<file path="src/rtl/rr_out_port_scheduler.sv">
// rr_out_port_scheduler: switch-allocation scheduler for one output port of a 5-port mesh router.
// Round-robin arbitration among input buffers whose head flit targets this port. The wormhole
// lock is held from grant until the tail flit or an abort. Credits track free downstream slots.
// Optional feature: define SA_LOCK_TIMEOUT_EN to force-release a lock that has been stalled for
// LOCK_TIMEOUT cycles. With the macro undefined there is no idle counter and timeout_err is 0.
module rr_out_port_scheduler #(
  parameter int unsigned PORT_ADDRESS = 0,
  parameter int unsigned NUM_INPUTS   = 5,
  parameter int unsigned CREDITS      = 4,
  parameter int unsigned LOCK_TIMEOUT = 16
) (
  input  logic                         clk,
  input  logic                         rst,
  input  logic [NUM_INPUTS-1:0]        req,
  input  logic [3*NUM_INPUTS-1:0]      dport,
  input  logic [NUM_INPUTS-1:0]        in_valid,
  input  logic [NUM_INPUTS-1:0]        in_tail,
  input  logic                         credit_ret,
  output logic [NUM_INPUTS-1:0]        grant,
  output logic [2:0]                   sel,
  output logic                         fire,
  output logic [$clog2(CREDITS+1)-1:0] credit_cnt,
  output logic                         timeout_err
);

  localparam int unsigned CntW = $clog2(CREDITS + 1);
  localparam logic [2:0] SelIdle = 3'b111;
  localparam logic [CntW-1:0] CreditMax = CntW'(CREDITS);

  typedef enum logic [0:0] {StIdle, StLocked} state_e;

  state_e                state_q, state_d;
  logic [NUM_INPUTS-1:0] grant_q, grant_d;
  logic [2:0]            sel_q, sel_d;
  logic [2:0]            rr_q, rr_d;
  logic [CntW-1:0]       credit_q, credit_d;

  logic [NUM_INPUTS-1:0] eligible;
  logic                  win_found;
  logic [2:0]            win_idx;
  logic                  sel_req, sel_valid, sel_tail;
  logic                  release_lock;

`ifdef SA_LOCK_TIMEOUT_EN
  localparam int unsigned IdleW = $clog2(LOCK_TIMEOUT + 1);
  localparam logic [IdleW-1:0] IdleLast = IdleW'(LOCK_TIMEOUT - 1);
  logic [IdleW-1:0] idle_q, idle_d;
  logic             tout_q, tout_d;
`endif

  // Wrap-around increment of an input index.
  function automatic logic [2:0] next_idx(input logic [2:0] i);
    return (i == 3'(NUM_INPUTS - 1)) ? 3'd0 : i + 3'd1;
  endfunction

  // An input is eligible when it holds a head whose destination is this port.
  always_comb begin
    for (int i = 0; i < NUM_INPUTS; i++) begin
      eligible[i] = req[i] && (dport[3*i +: 3] == 3'(PORT_ADDRESS));
    end
  end

  // Round-robin winner: first eligible index scanning upward from rr_q.
  always_comb begin
    int unsigned idx;
    win_found = 1'b0;
    win_idx   = '0;
    for (int k = 0; k < NUM_INPUTS; k++) begin
      idx = (int'(rr_q) + k) % NUM_INPUTS;
      if (!win_found && eligible[idx]) begin
        win_found = 1'b1;
        win_idx   = 3'(idx);
      end
    end
  end

  // Mux the locked input's status via the one-hot grant (no out-of-range index when idle).
  always_comb begin
    sel_req   = 1'b0;
    sel_valid = 1'b0;
    sel_tail  = 1'b0;
    for (int i = 0; i < NUM_INPUTS; i++) begin
      if (grant_q[i]) begin
        sel_req   = req[i];
        sel_valid = in_valid[i];
        sel_tail  = in_tail[i];
      end
    end
  end

  // State and datapath registers, synchronous reset.
  always_ff @(posedge clk) begin
    if (rst) begin
      state_q  <= StIdle;
      grant_q  <= '0;
      sel_q    <= SelIdle;
      rr_q     <= '0;
      credit_q <= CreditMax;
`ifdef SA_LOCK_TIMEOUT_EN
      idle_q   <= '0;
      tout_q   <= 1'b0;
`endif
    end else begin
      state_q  <= state_d;
      grant_q  <= grant_d;
      sel_q    <= sel_d;
      rr_q     <= rr_d;
      credit_q <= credit_d;
`ifdef SA_LOCK_TIMEOUT_EN
      idle_q   <= idle_d;
      tout_q   <= tout_d;
`endif
    end
  end

  // Next-state logic: grant on a winner, release on tail fire, abort or (optionally) timeout.
  always_comb begin
    state_d      = state_q;
    grant_d      = grant_q;
    sel_d        = sel_q;
    rr_d         = rr_q;
    release_lock = 1'b0;
`ifdef SA_LOCK_TIMEOUT_EN
    idle_d       = idle_q;
    tout_d       = 1'b0;
`endif
    unique case (state_q)
      StIdle: begin
`ifdef SA_LOCK_TIMEOUT_EN
        idle_d = '0;
`endif
        if (win_found) begin
          state_d          = StLocked;
          grant_d          = '0;
          grant_d[win_idx] = 1'b1;
          sel_d            = win_idx;
          rr_d             = next_idx(win_idx);
        end
      end
      StLocked: begin
        // Abort wins over fire: a dropped request releases without a transfer.
        if (!sel_req || (fire && sel_tail)) begin
          release_lock = 1'b1;
`ifdef SA_LOCK_TIMEOUT_EN
        end else if (fire) begin
          idle_d = '0;
        end else if (idle_q == IdleLast) begin
          release_lock = 1'b1;
          tout_d       = 1'b1;
          rr_d         = next_idx(sel_q);
        end else begin
          idle_d = idle_q + IdleW'(1);
`endif
        end
        if (release_lock) begin
          state_d = StIdle;
          grant_d = '0;
          sel_d   = SelIdle;
`ifdef SA_LOCK_TIMEOUT_EN
          idle_d  = '0;
`endif
        end
      end
      default: begin
        state_d = StIdle;
        grant_d = '0;
        sel_d   = SelIdle;
      end
    endcase
  end

  // Credit counter: -1 per fire, +1 per return, saturating at CREDITS.
  always_comb begin
    credit_d = credit_q;
    if (fire && !credit_ret) begin
      credit_d = credit_q - CntW'(1);
    end else if (credit_ret && !fire && (credit_q != CreditMax)) begin
      credit_d = credit_q + CntW'(1);
    end
  end

  // Outputs: fire is combinational on the locked input's valid and available credit.
  always_comb begin
    fire       = (state_q == StLocked) && sel_req && sel_valid && (credit_q != '0);
    grant      = grant_q;
    sel        = sel_q;
    credit_cnt = credit_q;
`ifdef SA_LOCK_TIMEOUT_EN
    timeout_err = tout_q;
`else
    timeout_err = 1'b0;
`endif
  end

endmodule

</file>
<file path="config.mk">
export PLATFORM = ihp-sg13g2
export DESIGN_NAME = rr_out_port_scheduler
export DESIGN_NICKNAME = d
export VERILOG_FILES = /design/src/rtl/rr_out_port_scheduler.sv
export SDC_FILE = /design/constraint.sdc
export NUM_CORES = 1
export LEC_CHECK = 0
export ABC_CLOCK_PERIOD_IN_PS = 3200
export BUFFER_PORTS_ARGS = -buffer_cell sg13g2_buf_2
export CAP_MARGIN = 20
export CORE_ASPECT_RATIO = 0.9
export CORE_MARGIN = 30
export CORE_UTILIZATION = 35
export DETAILED_ROUTE_END_ITERATION = 6
export PLACE_DENSITY_LB_ADDON = 0.25
export SLEW_MARGIN = 40
export SYNTH_ARGS = -nofsm -noshare
export SYNTH_HDL_FRONTEND = slang
export SYNTH_SLANG_ARGS = --single-unit
</file>
<file path="constraint.sdc">
create_clock -name clk -period 3.2 [get_ports clk]
set_clock_uncertainty 0.15 [all_clocks]
set_input_delay 0.64 -clock clk [delete_from_list [all_inputs] [get_ports clk]]
set_output_delay 0.64 -clock clk [all_outputs]
set_load 0.005 [all_outputs]
</file>
### Word-level counts from Yosys, hierarchy flattened

Index checks and enable logic that the tools add are counted.

| cells by class | value |
|---|---|
| muxes and demuxes | 51 |
| bitwise operators | 1 |
| equality and inequality tests | 4 |
| reduce and logical (&&, ||, !) cells | 34 |
| divide/modulo/power cells | 5 |
| $lt $le $gt $ge | 7 |
| add/subtract/negate cells | 7 |

Operators with widths:

| operator | number |
|---|---|
| $lt 32x4->1 const B | 5 |
| $mod 32x3->32 const B | 4 |
| $mod 3x3->32 const B | 1 |
| $mux 1 | 30 |
| $mux 3 | 10 |
| $logic_and 1x1->1 | 17 |
| $bmux 1 s3 | 5 |
| $logic_not 3->1 | 5 |
| $mux 5 | 2 |
| $pmux 5 s2 | 1 |
| $add 3x2->4 const B | 2 |
| $logic_not 1->1 | 7 |
| $add 3x1->3 const B | 2 |
| $pmux 3 s2 | 1 |
| $add 3x1->4 const B | 1 |
| $add 3x3->4 const B | 1 |
| $lt 3x4->1 const B | 1 |
| $reduce_and 2->1 | 2 |
| $demux 1 s3 | 1 |
| $eq 3x3->1 const B | 1 |
| $ge 3x1->1 const B | 1 |
| $ne 3x3->1 const B | 1 |
| $reduce_bool 3->1 | 1 |
| $sub 3x1->3 const B | 1 |
| other kinds (6) | 6 |

| word-level totals | value |
|---|---|
| word-level logic and storage cells | 114 |
| flip-flop bits (word level) | 15 |
| output and inout bits | 13 |

### Depth between registers and ports, before layout

Gate-level depths: netlist of run 1.

| logic depth | value |
|---|---|
| depth in word-level cells | 23 |
| depth in mapped cells | 11 |
| depth with buffers taken out | 9 |

### Least setup slack after synthesis of run 1

No wires, ideal clock.

| path | value |
|---|---|
| path kind | input to register |
| start point | in req[3] |
| end point | reg sel_q[0] (netlist: sel[0]) |
| slack | 1.110 ns |
| stages on the path | 9 |
| arrival time | 1.824 ns |
| buffers on the path | 0 |
| library setup time | 0.115 ns |
| cells stage by stage | nor2b_2 > and3_2 > a221oi_1 > a22oi_1 > mux2_1 > a21o_2 > and2_2 > a22oi_1 > or2_1 |

| between the ends | value |
|---|---|
| word-level cells in the longest chain between the ends | 18 |

Ends and longest elaborated chain:

| item | line | text |
|---|---|---|
| start, declared | 14 | `input logic [NUM_INPUTS-1:0] req,` |
| $logic_and 1x1->1 | 59 | `eligible[i] = req[i] && (dport[3*i +: 3] == 3'(PORT_ADDRESS));` |
| $bmux 1 s3 | 70 | `if (!win_found && eligible[idx]) begin` |
| $mux 1 (not written as such) | 70 |  |
| $mux 1 | 70 |  |
| $logic_not 1->1 | 70 |  |
| $logic_and 1x1->1 | 70 |  |
| $mux 1 | 70 |  |
| $logic_not 1->1 | 70 |  |
| [2 not listed] | n/a |  |
| $logic_not 1->1 | 70 |  |
| $logic_and 1x1->1 | 70 |  |
| $mux 1 | 70 |  |
| $logic_not 1->1 | 70 |  |
| $logic_and 1x1->1 | 70 |  |
| $mux 3 / $mux 1 (equally long branches) | 70 |  |
| $mux 3 / $ne 2x2->1 (equally long branches) | n/a |  |
| $pmux 3 s2 / $reduce_and 2->1 (equally long branches) | n/a |  |
| end signal, assigned | 96 | `sel_q <= SelIdle;` |
| end signal, assigned | 106 | `sel_q <= sel_d;` |
| end, declared | 34 | `logic [2:0] sel_q, sel_d;` |

Parallel ways exist; a longest one is shown, timed or not. The select of a mux whose other input is x is not followed.
A chain may end at the register's enable or synchronous reset.

### Worst setup path after layout of run 1

| path | value |
|---|---|
| start point | in req[1] |
| end point | reg grant_q[0] (netlist: grant[0]) |

| between the ends | value |
|---|---|
| word-level cells in the longest chain between the ends | 22 |

Ends and longest elaborated chain:

| item | line | text |
|---|---|---|
| $logic_and 1x1->1 | 59 |  |
| $bmux 1 s3 | 70 |  |
| $mux 1 (not written as such) | 70 |  |
| $mux 1 | 70 |  |
| $logic_not 1->1 | 70 |  |
| $logic_and 1x1->1 | 70 |  |
| $mux 1 | 70 |  |
| $logic_not 1->1 | 70 |  |
| [6 not listed] | n/a |  |
| $logic_and 1x1->1 | 70 |  |
| $mux 3 | 70 |  |
| $lt 3x4->1 (not written as such) / $ge 3x1->1 (equally long branches) | 135 | `grant_d[win_idx] = 1'b1;` |
| $logic_and 1x1->1 (not written as such) | 135 |  |
| $mux 1 (not written as such) | 135 |  |
| $demux 1 s3 | 135 |  |
| $mux 5 | 132 | `if (win_found) begin` |
| $pmux 5 s2 | 127 | `unique case (state_q)` |
| end signal, assigned | 105 | `grant_q <= grant_d;` |
| end, declared | 33 | `logic [NUM_INPUTS-1:0] grant_q, grant_d;` |

Parallel ways exist; a longest one is shown, timed or not. The select of a mux whose other input is x is not followed.

==> results of run 1 <==
cells by family (layout without fill, tap and decap cells):
group | Yosys count | in the layout | synth area share
muxes | 5 | 5 | 0.0284
and+or+nand+nor | 127 | 127 | 0.382
xor gates and xnor gates | 3 | 3 | 0.0137
other | 2 | 16 | 0.00455
DFF | 15 | 15 | 0.230
AOI/OAI and AO/OA | 73 | 73 | 0.252
buffers and inverters | 20 | 74 | 0.0893
power groups by stage:
stage	Clock (uW)	Combinational (uW)	Sequential, uW
after CTS	103	382	332
after floorplan	0	303	322
final	102	384	331
after global placement	0	385	334
after detailed placement	0	381	335
after global routing	112	427	336
worst min-delay path: stages (launching register included):
cell and delay [ps]:
dfrbpq_1 180, nor2b_1 60, o21ai_1 50
metal layers:
metal	vias up	track usage
Metal1	1033	-
Metal2	914	0.0995
Metal3	81	0.0879
Metal4	6	0.000572
Metal5	-	0
path summary, 6_finish.rpt:
kind,startpoint,end,slack (ps)
setup reg to reg,rr_q[2]$_SDFFE_PP0P_,grant[0]$_SDFFE_PP0P_,1010
hold / removal,sel[1]$_SDFFE_PP1P_,sel[1]$_SDFFE_PP1P_,180
setup / recovery,req[1],grant[0]$_SDFFE_PP0P_,900
hold reg to reg,sel[1]$_SDFFE_PP1P_,sel[1]$_SDFFE_PP1P_,180
area by class of cell:
type | instances | area, sq um | share of cell area
clock inverters | 1 | 5.44 | 0.00149
repair buffers | 60 | 515 | 0.141
clock buffers | 5 | 72.6 | 0.0199
flip-flops and latches | 15 | 735 | 0.201
inverters | 8 | 50.8 | 0.0139
multi-input cells | 208 | 2160 | 0.590
tie cells | 16 | 116 | 0.0318
state kept, by name, summed over array words and instances, names as in the netlist:
signal	flops
rr_q	3
grant	5
credit_cnt	3
state_q	1
sel	3
stage by stage:
stage	worst slack (ps)	utilization
after global routing	767	0.419
after detailed placement	759	0.410
after CTS	928	0.419
after global placement	732	0.410
final	904	0.419
after floorplan	1110	-
layout by cell type (no fill, tap or decap), types with 13 or more instances in the layout:
cell type / count
buf_1: 16
nand2_1: 18
nand3_1: 22
buf_2: 44
nor2_1: 16
a22oi_1: 15
a21oi_1: 22
dfrbpq_1: 15
tiehi: 15
o21ai_1: 13
a221oi_1: 13
==> impl_metrics.env, run 1 <==
export IMPL_dr_first_iter_drc_count=185
export IMPL_grt_pass1_vias=2084
export IMPL_syn_inst=245
export IMPL_cts_repair_resized=0
export IMPL_finalInstanceArea_sq_mm=0.00365
export IMPL_wl_per_cell_microns=26.9
export IMPL_synth_area_leader_cell="dfrbpq_1"
export IMPL_grt_max_degree=9
export IMPL_cts_root_buf="buf_4"
export IMPL_switching_share=0.358
export IMPL_io_pins=46
export IMPL_tightest_slew_ps=285
export IMPL_numPortBuffers=44
export IMPL_vias_per_cell=6.50
export IMPL_first_pass_iters=4
export IMPL_n_tap_cell=0
export IMPL_crit_path_top_delay_cell="a221oi_1"
export IMPL_min_period_ps=2300
export IMPL_numClockSinks=15
export IMPL_placed_cell_area_sq_mm=0.00357
export IMPL_period_share=0.718
export IMPL_syn_area_sq_mm=0.00319
export IMPL_grt_pass1_wl_mm=13.0
export IMPL_maxSlewViolCount=0
export IMPL_overflow=0
export IMPL_insertion_delay_ps=180
export IMPL_initial_core_util=0.366
export IMPL_vias=2034
export IMPL_drv_fanout=0
export IMPL_fin_setup_tns_ps=0
export IMPL_synth_area_top_cells="dfrbpq_1 (23%), buf_8 (6.7%), a21oi_1 (6.3%)"
export IMPL_dp_hpwl_mm=7.08
export IMPL_wl_metal3_mm=4.27
export IMPL_cts_buffers_inserted=5
export IMPL_die_y_microns=151
export IMPL_wl_mm=8.43
export IMPL_peakVddDrop_mv=2.70
export IMPL_crit_type="input pin to register"
export IMPL_antenna_cells=0
export IMPL_crit_path_start_kind="input pin"
export IMPL_final_cells=313
export IMPL_syn_area_per_cell_sq_um=13.0
export IMPL_htreeDepth=2
export IMPL_comb_power_share=0.470
export IMPL_synth_top_cell_area_share=0.230
export IMPL_power_uw=817
export IMPL_drc_errors=0
export IMPL_cap_violations=0
export IMPL_power_frac_seq=0.405
export IMPL_postCtsHoldBufs=0
export IMPL_gp_congestion=0.567
export IMPL_fp_dieArea_sq_mm=0.0242
export IMPL_fp_row_count=23
export IMPL_ys_top_cells_by_count="a21oi_1 (22), nand3_1 (22), nand2_1 (18)"
export IMPL_path_common_cell="nand3_1"
export IMPL_dr_wl_metal4_microns=313
export IMPL_ys_warnings_count=1
export IMPL_setup_violations=0
export IMPL_relSlewSlack=0.886
export IMPL_final_nets=347
export IMPL_top_layer="Metal5"
export IMPL_cts_buffer_depth=2
export IMPL_finalHoldViolCount=0
export IMPL_min_path_cells=2
export IMPL_critical_path_max_fanout=7
export IMPL_synth_seq_cells=15
export IMPL_yosysSeqAreaShare=0.230
export IMPL_min_delay_path_class="register to register"
export IMPL_power_switching_uw=292
export IMPL_p_int_uw=524
export IMPL_whs_ps=177
export IMPL_antenna_found_initial=0
export IMPL_grt_util_all_layers=0.0467
export IMPL_p_per_area_mw_per_mm2=224
export IMPL_layout_drive_gt1_share=0.240
export IMPL_fmax_mhz=435
export IMPL_cp_top_family="simple AND/OR/NAND/NOR gates"
export IMPL_clk_pin_slew_ps=30
export IMPL_required_ps=3100
export IMPL_critPathArrivalTime_ps=2200
export IMPL_die_x_microns=161
export IMPL_core_region_area_sq_mm=0.00872
export IMPL_rsz0062_at_grt="false"
export IMPL_synth_cell_types=40
export IMPL_status="finished, final reports clean"
export IMPL_fillers=588
export IMPL_wl_metal2_mm=3.79
export IMPL_ys_flop_type="dfrbpq_1"
export IMPL_antenna_left=0
export IMPL_critPathMaxStageDelay_ps=240
export IMPL_syn2layout_area_growth_pct=14.4
export IMPL_pwr_share_clk=0.125
export IMPL_path_depth=10
export IMPL_cts_setup_buffers=0
export IMPL_placedCellCount=307
export IMPL_cp_end_kind="register"
export IMPL_path_buf_inv=1
export IMPL_reg2reg_depth=12
export IMPL_path_cells="buf_2 -> nor2b_2 -> nand2_2 -> a22oi_1 -> nand3_1 -> and4_2 -> a221oi_1 -> and2_2 -> nand3_1 -> a21oi_1"
export IMPL_power_leakage_uw=0.325
export IMPL_cts_tree="done"
Power figures use the tool's default switching activity.
==> inputs of run 2 (changes only) <==
Settings changed: ABC_CLOCK_PERIOD_IN_PS 3200 to 2000.
Clock period 3.2 ns to 2 ns, I/O delays scaled along.
==> impl_metrics.env, run 2 (synthesis results as in run 1) <==
export IMPL_antenna_found_initial=0
export IMPL_wl_per_cell_microns=23.3
export IMPL_vias_per_cell=5.78
export IMPL_cap_violations=0
export IMPL_min_path_cells=2
export IMPL_setup_violations=0
export IMPL_worstSetupStartpoint="req[3]"
export IMPL_status="finished, final reports clean"
export IMPL_min_period_ps=1920
export IMPL_grt_pass1_wl_mm=13.4
export IMPL_required_ps=1910
export IMPL_syn2layout_area_growth_pct=27.8
export IMPL_peakVddDrop_mv=2.90
export IMPL_final_nets=401
export IMPL_fmax_mhz=521
export IMPL_postCtsHoldBufs=0
export IMPL_reg2reg_depth=11
export IMPL_power_uw=1410
export IMPL_cts_buffer_depth=2
export IMPL_fillers=552
export IMPL_die_y_microns=151
export IMPL_finalHoldViolCount=0
export IMPL_dp_hpwl_mm=7.41
export IMPL_grt_max_degree=9
export IMPL_fp_row_count=23
export IMPL_overflow=0
export IMPL_cp_end_kind="register"
export IMPL_tightest_slew_ps=265
export IMPL_grt_util_all_layers=0.0476
export IMPL_first_pass_iters=4
export IMPL_power_leakage_uw=0.309
export IMPL_holdPathEnd="sel[1]$_SDFFE_PP1P_"
export IMPL_critical_path_max_fanout=8
export IMPL_grt_pass1_vias=2204
export IMPL_preCtsSetupSlack_ps=-81.6
export IMPL_rsz0062_at_grt="false"
export IMPL_rrSetupSlack_ps=100
export IMPL_gp_congestion=0.560
export IMPL_drc_errors=0
export IMPL_die_x_microns=161
export IMPL_wl_mm=8.56
export IMPL_clk_pin_slew_ps=40
export IMPL_cts_root_buf="buf_4"
export IMPL_timing_rr_start="rr_q[2]$_SDFFE_PP0P_"
export IMPL_crit_path_start_kind="input pin"
export IMPL_critPathArrivalTime_ps=1830
export IMPL_fin_ws_ps=79.7
export IMPL_antenna_cells=0
export IMPL_core_region_area_sq_mm=0.00872
export IMPL_min_delay_path_class="register to register"
export IMPL_p_per_area_mw_per_mm2=345
export IMPL_antenna_left=0
export IMPL_largest_register_ffs=5
export IMPL_numPortBuffers=44
export IMPL_initial_core_util=0.366
export IMPL_htreeDepth=2
export IMPL_layout_drive_gt1_share=0.229
export IMPL_hold_path_startpoint="sel[1]$_SDFFE_PP1P_"
export IMPL_numClockSinks=15
export IMPL_layout_commonest_cell="buf_1"
export IMPL_drv_fanout=0
export IMPL_maxSlewViolCount=0
export IMPL_relSlewSlack=0.894
export IMPL_cts_tree="done"
export IMPL_n_tap_cell=0
export IMPL_period_share=0.960
export IMPL_dr_first_iter_drc_count=158
export IMPL_vias=2121
export IMPL_crit_type="input pin to register"
export IMPL_cts_buffers_inserted=5
export IMPL_insertion_delay_ps=180
export IMPL_r2r_end="grant[2]$_SDFFE_PP0P_"
export IMPL_final_cell_mix="buf_1 (62), buf_2 (51), a21oi_1 (22), nand3_1 (22), nand2_1 (18)"
export IMPL_fp_dieArea_sq_mm=0.0242
export IMPL_io_pins=46
-- run 2: changes by cell type in the layout (fill, tap and decap cells not counted) --
cell      change
buf_8         +1
buf_1        +46
buf_2         +7
nand2b_1      -1
nand2b_2      +1
-- run 2: what timing repair did --
item / 4_1_cts / 5_1_grt
setup buffers: 0 / 1
endpoints found under the setup margin: 0 / 3
gates resized for setup: 0 / 1
-- run 2: critical path: stages --
cell and delay (ps):
buf_2 60, nor2b_2 210, a21oi_1 140, nor4_1 190, a221oi_1 100, and4_2 160
a221oi_1 190, buf_1 130, nor2_1 50, buf_1 70, a22oi_1 80, nor2_1 40
-- run 2: how the worst max path moves through the flow --
stage	endpoint	slack, ps	depth (start not counted)
2_1_floorplan	sel[0]$_SDFFE_PP1P_	150	9
3_3_place_gp	grant[2]$_SDFFE_PP0P_	-70	12
3_5_place_dp	grant[2]$_SDFFE_PP0P_	-80	12
4_1_cts	fire	90	8
5_1_grt	grant[0]$_SDFFE_PP0P_	5	10
6_report	grant[2]$_SDFFE_PP0P_	80	12
-- run 2: stage by stage --
stage | hold WS [ps] | cells | utilization | setup TNS (ps) | area (sq um)
2_1_floorplan | 134 | 259 | - | 0 | 3290
3_3_place_gp | 174 | 360 | 0.457 | -201 | 3990
5_1_grt | 202 | 367 | 0.467 | 0 | 4080
4_1_cts | 194 | 366 | 0.466 | 0 | 4060
3_5_place_dp | 184 | 360 | 0.457 | -420 | 3990
6_report | 188 | 367 | 0.467 | 0 | 4080
-- run 2: final cells by class --
| class | count | area (sq um) | share of cell area |
|---|---|---|---|
| multi-input cells | 208 | 2160 | 0.530 |
| repair buffers | 114 | 936 | 0.230 |
| flip-flops and latches | 15 | 735 | 0.180 |
| tie cells | 16 | 116 | 0.0285 |
| clock buffers | 5 | 72.6 | 0.0178 |
| inverters | 8 | 50.8 | 0.0125 |
| clock inverters | 1 | 5.44 | 0.00134 |
-- run 2: metal layers --
metal | up-vias | share of wire | wire (microns) | track usage
Metal4 | 0 | 0.016 | 135 | 0
Metal2 | 946 | 0.46 | 3960 | 0.102
Metal5 | - | 0 | 0 | 0
Metal3 | 36 | 0.52 | 4460 | 0.0898
Metal1 | 1139 | - | - | -
-- run 2: power breakdown --
part	total [uW]	switching, uW	internal, uW
sequential	528	44.0	484
combinational	713	382	332
clock	165	71.6	92.9
==> inputs of run 3 (changes only) <==
Settings changed: ABC_CLOCK_PERIOD_IN_PS 2000 to 2100.
Clock period 2 ns to 2.1 ns, I/O delays scaled along.
==> impl_metrics.env, run 3 (synthesis results as in run 1) <==
export IMPL_status="finished, final reports clean"
export IMPL_grt_pass1_vias=2078
export IMPL_rsz0062_at_grt="false"
export IMPL_critPathMaxStageDelay_ps=240
export IMPL_setup_violations=0
export IMPL_drv_fanout=0
export IMPL_io_pins=46
export IMPL_min_delay_path_class="register to register"
export IMPL_reg2reg_depth=10
export IMPL_peakVddDrop_mv=3.77
export IMPL_die_y_microns=151
export IMPL_layout_drive_gt1_share=0.232
export IMPL_critical_path_max_fanout=8
export IMPL_grt_pass1_wl_mm=12.8
export IMPL_path_buf_inv=1
export IMPL_n_tap_cell=0
export IMPL_path_common_cell="a22oi_1"
export IMPL_postCtsHoldBufs=0
export IMPL_fp_dieArea_sq_mm=0.0242
export IMPL_cts_buffers_inserted=5
export IMPL_insertion_delay_ps=180
export IMPL_period_share=0.940
export IMPL_fillers=582
export IMPL_gp_congestion=0.566
export IMPL_antenna_left=0
export IMPL_initial_core_util=0.366
export IMPL_fmax_mhz=506
export IMPL_clk_pin_slew_ps=30
export IMPL_cts_tree="done"
export IMPL_largest_register_ffs=5
export IMPL_overflow=0
export IMPL_grt_max_degree=9
export IMPL_relSlewSlack=0.895
export IMPL_core_region_area_sq_mm=0.00872
export IMPL_final_nets=366
export IMPL_cp_top_family="simple AND/OR/NAND/NOR gates"
export IMPL_crit_path_top_delay_cell="and3_2"
export IMPL_rrSetupSlack_ps=160
export IMPL_fin_util=0.436
export IMPL_wl_mm=8.45
export IMPL_vias=2020
export IMPL_dr_first_iter_drc_count=144
export IMPL_crit_path_start_kind="input pin"
export IMPL_grt_util_all_layers=0.0461
export IMPL_wl_per_cell_microns=25.4
export IMPL_power_uw=1290
export IMPL_drc_errors=0
export IMPL_tightest_slew_ps=263
export IMPL_final_cells=332
export IMPL_first_pass_iters=4
export IMPL_cts_setup_buffers=0
export IMPL_cap_violations=0
export IMPL_cts_root_buf="buf_4"
export IMPL_die_x_microns=161
export IMPL_antenna_found_initial=0
export IMPL_crit_type="input pin to register"
export IMPL_holdPathEnd="sel[1]$_SDFFE_PP1P_"
export IMPL_cts_buffer_depth=2
export IMPL_numClockSinks=15
export IMPL_finalHoldViolCount=0
export IMPL_cp_end_kind="register"
export IMPL_hold_path_startpoint="sel[1]$_SDFFE_PP1P_"
export IMPL_layout_commonest_cell="buf_2"
export IMPL_vias_per_cell=6.08
export IMPL_maxSlewViolCount=0
export IMPL_htreeDepth=2
export IMPL_min_period_ps=1970
export IMPL_syn2layout_area_growth_pct=19.3
export IMPL_p_per_area_mw_per_mm2=339
export IMPL_final_cell_mix="buf_2 (45), buf_1 (33), a21oi_1 (22), nand3_1 (22), nand2_1 (18)"
export IMPL_power_leakage_uw=0.320
export IMPL_cts_repair_resized=0
export IMPL_path_cells="buf_2 -> nor2b_2 -> and3_2 -> a221oi_1 -> a22oi_1 -> mux2_1 -> a21o_2 -> and2_2 -> a22oi_1 -> or2_1"
export IMPL_critPathArrivalTime_ps=1890
export IMPL_numPortBuffers=44
export IMPL_required_ps=2010
export IMPL_fp_row_count=23
export IMPL_timing_rr_start="rr_q[0]$_SDFFE_PP0P_"
export IMPL_dp_hpwl_mm=7.15
export IMPL_r2r_end="rr_q[1]$_SDFFE_PP0P_"
export IMPL_antenna_cells=0
export IMPL_min_path_cells=2
export IMPL_placedCellCount=326
-- run 3: how the worst max path moves through the flow --
stage                          startpoint                   to  cells after the start
floorplan                          req[3]  sel[0]$_SDFFE_PP1P_                      9
global placement                   req[3]  sel[0]$_SDFFE_PP1P_                     10
detailed placement                 req[3]  sel[0]$_SDFFE_PP1P_                     10
CTS                 grant[0]$_SDFFE_PP0P_                 fire                      8
global route        grant[0]$_SDFFE_PP0P_                 fire                      8
finish                             req[3]  sel[0]$_SDFFE_PP1P_                     10
-- run 3: where the power goes --
group | total (uW) | switching, uW | internal, uW
clock | 156 | 67.4 | 88.5
combinational | 629 | 348 | 281
sequential | 505 | 44.7 | 461
-- run 3: metrics by stage --
| step | area, sq um | hold WS [ps] | TNS (ps) | setup WS [ps] |
|---|---|---|---|---|
| 2_1_floorplan | 3290 | 134 | 0 | 230 |
| 3_3_place_gp | 3730 | 170 | -59.0 | -24.9 |
| 3_5_place_dp | 3730 | 171 | -107 | -36.8 |
| 4_1_cts | 3810 | 180 | 0 | 143 |
| 5_1_grt | 3810 | 186 | 0 | 2.45 |
| 6_report | 3810 | 171 | 0 | 126 |
-- run 3: per-layer routing --
layer | wire [microns] | vias up | GRT usage
Metal5 | 0 | - | 0
Metal4 | 181 | 0 | 0.000191
Metal3 | 4390 | 42 | 0.0889
Metal2 | 3880 | 905 | 0.0955
Metal1 | - | 1073 | -
-- run 3: cell type report --
type                       instances  area, sq um  share of cell area
timing repair buffer              79          671               0.176
clock buffer                       5         72.6              0.0191
tie                               16          116              0.0305
multi-input combinational        208         2160               0.566
sequential                        15          735               0.193
inverter                           8         50.8              0.0133
clock inverter                     1         5.44             0.00143
-- run 3: worst reg2reg max path: stages (launching register included) --
cell	delay [ps]
dfrbpq_1	260
buf_1	210
buf_2	170
nor2_1	60
a221oi_1	170
a22oi_1	180
mux2_1	170
a21o_2	110
nand2_2	80
nor4_1	150
nand3b_1	110
